<file path="src/rtl/menu_control.sv">
// Menu sequencer for the maze game: debounces the three push-buttons, tracks the selected option,
// blinks the cursor, and moves through MENU -> PLAY -> END -> MENU. Every output comes from a flop.
module menu_control #(
  parameter int DEB_COUNT    = 500000,
  parameter int BLINK_FRAMES = 30,
  parameter int HOLD_FRAMES  = 120
) (
  input  logic clk,
  input  logic reset,
  input  logic btn_up,
  input  logic btn_down,
  input  logic btn_enter,
  input  logic frame_tick,
  input  logic game_over,
  output logic menu,
  output logic menu_active,
  output logic cursor_blink,
  output logic game_start
);

  localparam int CW = $clog2(DEB_COUNT + 1);
  localparam int BW = (BLINK_FRAMES > 1) ? $clog2(BLINK_FRAMES) : 1;
  localparam int HW = $clog2(HOLD_FRAMES + 1);

  localparam logic [CW-1:0] DEB_LAST   = CW'(DEB_COUNT);
  localparam logic [BW-1:0] BLINK_LAST = BW'(BLINK_FRAMES - 1);
  localparam logic [HW-1:0] HOLD_INIT  = HW'(HOLD_FRAMES);

  localparam int B_UP    = 0;
  localparam int B_DOWN  = 1;
  localparam int B_ENTER = 2;

  typedef enum logic [1:0] {
    S_MENU = 2'd0,
    S_PLAY = 2'd1,
    S_END  = 2'd2
  } state_t;

  logic [2:0]    btn_raw;
  logic [2:0]    sync1_q;
  logic [2:0]    sync2_q;
  logic [2:0]    level_q;
  logic [2:0]    level_prev_q;
  logic [2:0]    press_q;
  logic [CW-1:0] deb_cnt_q [3];

  state_t        state_q;
  logic          menu_q;
  logic          menu_active_q;
  logic          cursor_blink_q;
  logic          game_start_q;
  logic [BW-1:0] blink_cnt_q;
  logic [HW-1:0] hold_q;

  logic          up_p;
  logic          down_p;
  logic          enter_p;

  assign btn_raw = {btn_enter, btn_down, btn_up};
  assign up_p    = press_q[B_UP];
  assign down_p  = press_q[B_DOWN];
  assign enter_p = press_q[B_ENTER];

  // The level only moves once the counter has run to DEB_COUNT with the synced input
  // still disagreeing; any cycle of agreement restarts the count from zero.
  always_ff @(posedge clk or posedge reset) begin
    if (reset) begin
      sync1_q      <= '0;
      sync2_q      <= '0;
      level_q      <= '0;
      level_prev_q <= '0;
      press_q      <= '0;
      for (int i = 0; i < 3; i++) begin
        deb_cnt_q[i] <= '0;
      end
    end else begin
      sync1_q      <= btn_raw;
      sync2_q      <= sync1_q;
      level_prev_q <= level_q;
      press_q      <= level_q & ~level_prev_q;
      for (int i = 0; i < 3; i++) begin
        if (sync2_q[i] == level_q[i]) begin
          deb_cnt_q[i] <= '0;
        end else if (deb_cnt_q[i] == DEB_LAST) begin
          level_q[i]   <= sync2_q[i];
          deb_cnt_q[i] <= '0;
        end else begin
          deb_cnt_q[i] <= deb_cnt_q[i] + CW'(1);
        end
      end
    end
  end

  always_ff @(posedge clk or posedge reset) begin
    if (reset) begin
      state_q        <= S_MENU;
      menu_q         <= 1'b0;
      menu_active_q  <= 1'b1;
      cursor_blink_q <= 1'b1;
      game_start_q   <= 1'b0;
      blink_cnt_q    <= '0;
      hold_q         <= '0;
    end else begin
      game_start_q <= 1'b0;
      case (state_q)
        S_MENU: begin
          if (enter_p) begin
            // Enter wins over a same-cycle up/down, so the selection is frozen as it was.
            state_q        <= S_PLAY;
            game_start_q   <= 1'b1;
            menu_active_q  <= 1'b0;
            cursor_blink_q <= 1'b1;
            blink_cnt_q    <= '0;
          end else begin
            if (up_p ^ down_p) begin
              menu_q <= ~menu_q;
            end
            if (frame_tick) begin
              if (blink_cnt_q == BLINK_LAST) begin
                cursor_blink_q <= ~cursor_blink_q;
                blink_cnt_q    <= '0;
              end else begin
                blink_cnt_q <= blink_cnt_q + BW'(1);
              end
            end
          end
        end
        S_PLAY: begin
          if (game_over) begin
            state_q <= S_END;
            hold_q  <= HOLD_INIT;
          end
        end
        S_END: begin
          if (enter_p || (frame_tick && hold_q <= HW'(1))) begin
            state_q       <= S_MENU;
            menu_active_q <= 1'b1;
            hold_q        <= '0;
          end else if (frame_tick) begin
            hold_q <= hold_q - HW'(1);
          end
        end
        default: begin
          state_q       <= S_MENU;
          menu_active_q <= 1'b1;
        end
      endcase
    end
  end

  assign menu         = menu_q;
  assign menu_active  = menu_active_q;
  assign cursor_blink = cursor_blink_q;
  assign game_start   = game_start_q;

endmodule

</file>
<file path="config.mk">
export PLATFORM = ihp-sg13g2
export DESIGN_NAME = menu_control
export DESIGN_NICKNAME = d
export VERILOG_FILES = /design/src/rtl/menu_control.sv
export SDC_FILE = /design/constraint.sdc
export NUM_CORES = 1
export LEC_CHECK = 0
export ABC_AREA = 0
export ABC_CLOCK_PERIOD_IN_PS = 4550
export BUFFER_PORTS_ARGS = -buffer_cell sg13g2_buf_2
export CORE_UTILIZATION = 50
export DETAILED_ROUTE_END_ITERATION = 6
export GPL_ROUTABILITY_DRIVEN = 0
export PLACE_DENSITY_LB_ADDON = 0.08
export SLEW_MARGIN = 20
export SYNTH_ARGS = -nofsm -noshare
export SYNTH_HDL_FRONTEND = slang
export SYNTH_SLANG_ARGS = --single-unit
</file>
<file path="constraint.sdc">
create_clock -name clk -period 4.55 [get_ports clk]
set_input_delay 0.455 -clock clk [delete_from_list [all_inputs] [get_ports clk]]
set_output_delay 0.455 -clock clk [all_outputs]
set_load 0.05 [all_outputs]
</file>
==> results of run 1 <==
area by class of cell:
class / count / area, sq um
repair buffers: 29 / 228.6
clock buffers: 17 / 391.9
fillers: 825 / 6675
inverters: 28 / 152.4
multi-input cells: 296 / 3032
clock inverters: 6 / 32.66
flip-flops and latches: 90 / 4409
synthesized netlist by cell type (all sizes together):
| master | number |
|---|---|
| a21o | 7 |
| a21oi | 13 |
| a22oi | 2 |
| and2 | 2 |
| and3 | 1 |
| and4 | 7 |
| buf | 9 |
| dfrbpq | 90 |
| inv | 28 |
| mux2 | 4 |
| nand2 | 27 |
| nand2b | 12 |
| nand3 | 23 |
| nand3b | 1 |
| nand4 | 15 |
| nor2 | 69 |
| nor2b | 4 |
| nor3 | 13 |
| nor4 | 21 |
| o21ai | 14 |
| or2 | 1 |
| or3 | 1 |
| or4 | 2 |
| xnor2 | 39 |
| xor2 | 18 |
state kept, by name, indices dropped and copies added, names as in the netlist:
| signal | flops |
|---|---|
| blink_cnt_q | 5 |
| cursor_blink | 1 |
| deb_cnt_q | 57 |
| game_start | 1 |
| hold_q | 7 |
| level_prev_q | 3 |
| level_q | 3 |
| menu | 1 |
| menu_active | 1 |
| press_q | 3 |
| state_q | 2 |
| sync1_q | 3 |
| sync2_q | 3 |
critical path, delay by kind of cell (launching register included):
family,cells,cell delay (ps)
buffers and inverters,1,200
and+or+nand+nor,4,780
DFF,1,230
xor gates and xnor gates,1,140
cell families after synthesis:
logic type,count (synthesis)
flops,90
xor+xnor,57
compound gates,36
simple gates,199
buf+inv,37
mux,4
how the worst max path moves through the flow:
stage	from	to	slack (ps)
global route	deb_cnt_q[19]	deb_cnt_q[33]	2890
global placement	reset	deb_cnt_q[23]	3050
CTS	deb_cnt_q[19]	deb_cnt_q[35]	3010
detailed placement	reset	level_prev_q[1]	3010
floorplan	reset	blink_cnt_q[0]	2330
finish	deb_cnt_q[19]	deb_cnt_q[35]	3070
through the flow:
step	util, %	total power [mW]	cells	instance area, sq um	hold WS [ps]
floorplan	-	1.348	423	7659	183.6
global placement	52.42	1.389	443	7822	185.3
detailed placement	52.42	1.392	443	7822	184.2
CTS	55.27	1.853	466	8246	194.0
global route	55.27	1.910	466	8246	176.5
finish	55.27	1.843	466	8246	193.7
where the power goes:
group	total [mW]	internal, mW	switching (mW)
logic	0.181	0.0739	0.107
clock network	0.460	0.269	0.191
registers	1.20	1.16	0.0441
total	1.84	1.50	0.342
per-layer routing:
layer | routed length [um] | up-vias
Metal1 | - | 1595
Metal2 | 5739 | 1301
Metal3 | 4344 | 20
Metal4 | 72 | 0
Metal5 | 0 | -
==> results.md, run 1 <==
- Status: finished, violations left
- Failing checks: max-fanout violations
- Worst endpoint required time: 4760 ps
- Final WS setup: 3069 ps
- RSZ-0062 raised after global routing: no
- Final WL: 10.16 mm
- Reg-to-Reg End: deb_cnt_q[35]
- HP Start: sync1_q[1]
- Final HPWL DP: 7.294 mm
- GRT Metal3 Usage: 8.797%
- Post-synth cell types: 28
- Worst-Skew Late Latency: 340 ps
- Total number of vias: 2916
- FF-to-FF path depth: 6
- Layout area overhead: 7.676%
- Xor/xnor cell area share of the yosys netlist: 10.80%
- Pleak: 449.9 nW
- Kind of end point of the critical path: flip-flop
- Power per cell area: 223.5 nW/um^2
- Synth warnings: 1
- Mean post-synth cell area: 18.11 sq um
- Die outline width: 158.8 um
- Fmax: 0.6752 GHz
- Initial DRC count: 106
- Ports: 11
- Initial DRT Pass Iterations: 4
- Commonest cells after routing, fill and taps aside: dfrbpq_1 (90), nor2_1 (68), xnor2_1 (39), inv_1 (34), nand2_1 (26)
- Final Slew Violations: 0
- GRT Max-Usage Layer: Metal2
- Slew headroom: 83.87%
- First-pass GRT wire length: 17.58 mm
- Synth top area cells: dfrbpq_1 (58%), xnor2_1 (7.4%), nor2_1 (6.4%)
- Post-DRT Antenna Nets: 0
- Crit path kind: reg -> reg
- Root Buffer: buf_4
- Crit path max fanout: 6
- Final Hold Fails: 0
- TritonCTS clock tree: built
- # diodes: 0
- Simple-gate share of the synthesized area: 23.19%
- Max-Cap Viols: 0
- Most common cell after layout, fill and taps aside: dfrbpq_1
- Type of the worst min-delay path: reg -> reg
- Cells along the critical path: and4_1, nand4_1, buf_1, nor4_1, xnor2_1, nor2_1
- Post-cts sizing count: 0
- Hold_buf cts: 0
- Fraction of layout cells with a size suffix above 1: 6.652%
- Total CTS buffers: 17
- Total grt overflow: 0
- H-Tree Depth: 4
- Num rows: 32
- Number of global-route vias before repair: 3044
- R2R setup slack: 3070 ps
- Final setup vio count: 0
- Tcrit/Tclk final: 32.55%
- Slowest cell on the critical path: nand4_1
- VDD IR max: 3024 uV
- Setup TNS: 0 ps
- Syn nets: 430
- Die height: 158.8 um
- Largest family of logic cells by synthesized area: simple AND/OR/NAND/NOR gates
- Initial Utilization: 51.33%
- CTS sink count: 90
- Place WS: 3012 ps
- DR WL/cell: 21.79 um
- Die area: 25200 sq um
- Core area: 14920 sq um
- Syn Inst Count: 423
- Post-synthesis sequential area ratio: 57.57%
- Number of buffers added on ports: 10
- Crit path DAT: 1690 ps
- Metal4 Resource Use GR: 0.07133%
- Worst Setup Start Kind: flip-flop
- Initial antenna violation count: 0
- Hold depth: 0
- Post-Synthesis Cell Area: 7659 sq um
- Routed vias/inst: 6.258
- Mux cell area share after synthesis: 0.9477%
- Post-synth top area cell: dfrbpq_1
- Clk buf depth: 2
- Pin count of the biggest net entering global routing: 17
- CP max stage delay: 320 ps
- Worst R2R Start: deb_cnt_q[19]
- TAP cells: 0
- Max-fanout violation count: 1
- WHS Endpoint: sync2_q[1]
- Minimum clock period: 1481 ps
- Compound-gate portion of the synthesized area: 4.643%
- GRT Resource Usage Total: 5.828%
- Reg clk slew, reported paths: 30 ps
- Clk_skew: 4.463 ps
- Global-route track usage on Metal2: 15.23%
- Nets: 469
- Seq cells post-synth: 90
- Synth top area share: 57.57%
- DRC viols: 0
- Slew @ Worst Pin: 404.5 ps
- Post-CTS Setup Inserts: 0
(Power assumes the default switching activity.)
==> run 2, diff against run 1 <==
- ABC_CLOCK_PERIOD_IN_PS: 4550 -> 1200
- clock period: 4.55 -> 1.2 ns (I/O delays scaled with it)
==> run 2 against run 1 <==
Against the previous run:
- the flow still finishes with violations (max-fanout violations)
- register-to-register slack got worse by 3000 ps
- combinational power rose to 4.0 times the previous value
- final cell count grew 6.2%
- via count increased by 2.8%
- power increased to 3.8 times the previous value
- first-iteration DRC count increased by 34%
- critical path depth unchanged
- worst setup slack lost 3000 ps
- clock skew grew 1.9 ps
- utilization grew 2.3 points
- non-clock buffer count up 29
- clock power rose to 3.8 times the previous value
- critical endpoint is now deb_cnt_q[53]
- largest cell class unchanged
- highest routed layer unchanged
==> results.md, run 2 (synthesized netlist as in run 1, its figures left out) <==
- H-Tree Depth: 4 (unchanged)
- Total CTS buffers: 17 (unchanged)
- Worst endpoint required time: 1410 ps (-3350 ps)
- # diodes: 0 (unchanged)
- TritonCTS clock tree: built
- Slew headroom: 89.51% (+5.6 points)
- Core area: 14920 sq um (unchanged)
- DRC viols: 0 (unchanged)
- Non-filler cells, final: 495 (+6.2%)
- Slew @ Worst Pin: 263.0 ps (-141.5 ps)
- Reg clk slew, reported paths: 40 ps (about the same)
- Minimum clock period: 1133 ps (-348.1 ps)
- Ports: 11 (unchanged)
- DR WL/cell: 20.73 um (-4.9%)
- Initial DRT Pass Iterations: 4 (unchanged)
- Final setup vio count: 0 (unchanged)
- Kind of end point of the critical path: flip-flop
- Final Hold Fails: 0 (unchanged)
- Delay-heaviest family, CP: simple AND/OR/NAND/NOR gates
- CP max stage delay: 210 ps (-110 ps)
- Fraction of layout cells with a size suffix above 1: 9.697% (+3.0 points)
- Max reg flops: 57 (unchanged)
- Die height: 158.8 um (unchanged)
- Final Slew Violations: 0 (unchanged)
- Initial DRC count: 142 (+34%)
- Number of global-route vias before repair: 3159 (+3.8%)
- Layout area overhead: 12.18%
- Type of the worst min-delay path: in -> async
- Biggest registers after layout: deb_cnt_q x57, hold_q x7, blink_cnt_q x5
- Most common cell after layout, fill and taps aside: dfrbpq_1
- Setup TNS: 0 ps (unchanged)
- Pin count of the biggest net entering global routing: 17 (unchanged)
- Die outline width: 158.8 um (unchanged)
- Root Buffer: buf_4
- Buf/Inv on CP: 1 (unchanged)
- Worst-Skew Late Latency: 330 ps (about the same)
- Number of buffers added on ports: 10 (unchanged)
- Crit path max fanout: 6 (unchanged)
- Slowest cell on the critical path: dfrbpq_1
- Placed insts: 465 (+5.0%)
- Commonest cells after routing, fill and taps aside: dfrbpq_1 (88), nor2_1 (67), xnor2_1 (39), buf_1 (36), inv_1 (33)
- Power per cell area: 819.8 nW/um^2 (+270%)
- Worst Setup Start Kind: flip-flop
- Total number of vias: 2998 (+2.8%)
- CTS sink count: 90 (unchanged)
- VDD IR max: 9977 uV (+230%)
- TAP cells: 0 (unchanged)
- RSZ-0062 raised after global routing: no
- Tcrit/Tclk final: 94.41% (+62 points)
- Max-Cap Viols: 0 (unchanged)
- Register with the most flip-flops: deb_cnt_q
- Pleak: 431.3 nW (-4.1%)
- Total Power: 7.043 mW (+280%)
- GRT Resource Usage Total: 5.917% (+0.089 points)
- Crit path DAT: 1340 ps (-350 ps)
- Filler Cell Count: 817 (-0.97%)
- Post-DRT Antenna Nets: 0 (unchanged)
- Num rows: 32 (unchanged)
- Final HPWL DP: 7.340 mm (+0.63%)
- First-pass GRT wire length: 17.95 mm (+2.1%)
- Crit path kind: reg -> reg
- Failing checks: max-fanout violations
- Fmax: 0.8826 GHz (+31%)
- Initial antenna violation count: 0 (unchanged)
- Final WL: 10.26 mm (+1.0%)
- Total grt overflow: 0 (unchanged)
- Clk_skew: 6.336 ps (+1.873 ps)
- Max-fanout violation count: 1 (unchanged)
- Clk buf depth: 2 (unchanged)
- Die area: 25200 sq um (unchanged)
- Status: finished, violations left
- Routed vias/inst: 6.057 (-3.2%)
- Cells along the critical path: nand4_1, nor4_2, buf_2, nand4_1, xnor2_1, nor2_2
- Crit path top cell by count: nand4_1
- Nets: 498 (+6.2%)
- Initial Utilization: 51.33% (unchanged)
[run 2: timing repair]
action                                  CTS  global route
hold buffers                              4             0
setup buffers                             0             3
resized for setup                         0             9
endpoints found under the setup margin    1            21
pin swaps                                 1             6
gates cloned                              0             0
hold endpoints to repair                  5             0
[run 2: metal layers]
layer | vias up | part of all wire (%) | wire length, um | track usage [%]
Metal2 | 1324 | 56 | 5745 | 15.42
Metal5 | - | 0 | 0 | 0
Metal4 | 0 | 1.1 | 112 | 0
Metal1 | 1646 | - | - | -
Metal3 | 28 | 43 | 4403 | 9.014
[run 2: power by group]
part	total, mW	internal (mW)	switching, mW
registers	4.56	4.39	0.167
logic	0.727	0.314	0.413
clock network	1.76	1.02	0.738
total	7.04	5.72	1.32
[run 2: path summary, 6_finish.rpt]
check / cells past startpoint / slack (ps) / to / from
worst max-delay path: 6 / 70 / deb_cnt_q[53] / deb_cnt_q[40]
worst min-delay path: 2 / 60 / hold_q[5] / reset
worst max register to register: 6 / 70 / deb_cnt_q[53] / deb_cnt_q[40]
worst min register to register: 0 / 200 / sync2_q[2] / sync1_q[2]
max in group asynchronous: 4 / 750 / deb_cnt_q[20] / reset
min in group clk: 4 / 160 / hold_q[6] / frame_tick
[run 2: layout make-up]
type	count	area, sq um	area share, %
clock buffer	17	391.9	4.562
clock inverter	6	32.66	0.3801
inverter	28	154.2	1.795
multi-input combinational	296	3075	35.80
sequential	90	4413	51.36
timing repair buffer	58	524.4	6.103
[run 2: metrics by stage]
step / cell area (sq um) / worst slack [ps] / hold WS, ps / utilization [%]
after floorplan: 7660 / 23.65 / 152.2 / -
after global placement: 8027 / 20.49 / 185.6 / 53.79
after detailed placement: 8027 / 5.099 / 185.3 / 53.79
after CTS: 8517 / 30.46 / 57.57 / 57.08
after global routing: 8591 / 0.5330 / 45.65 / 57.58
final: 8591 / 67.03 / 62.92 / 57.58
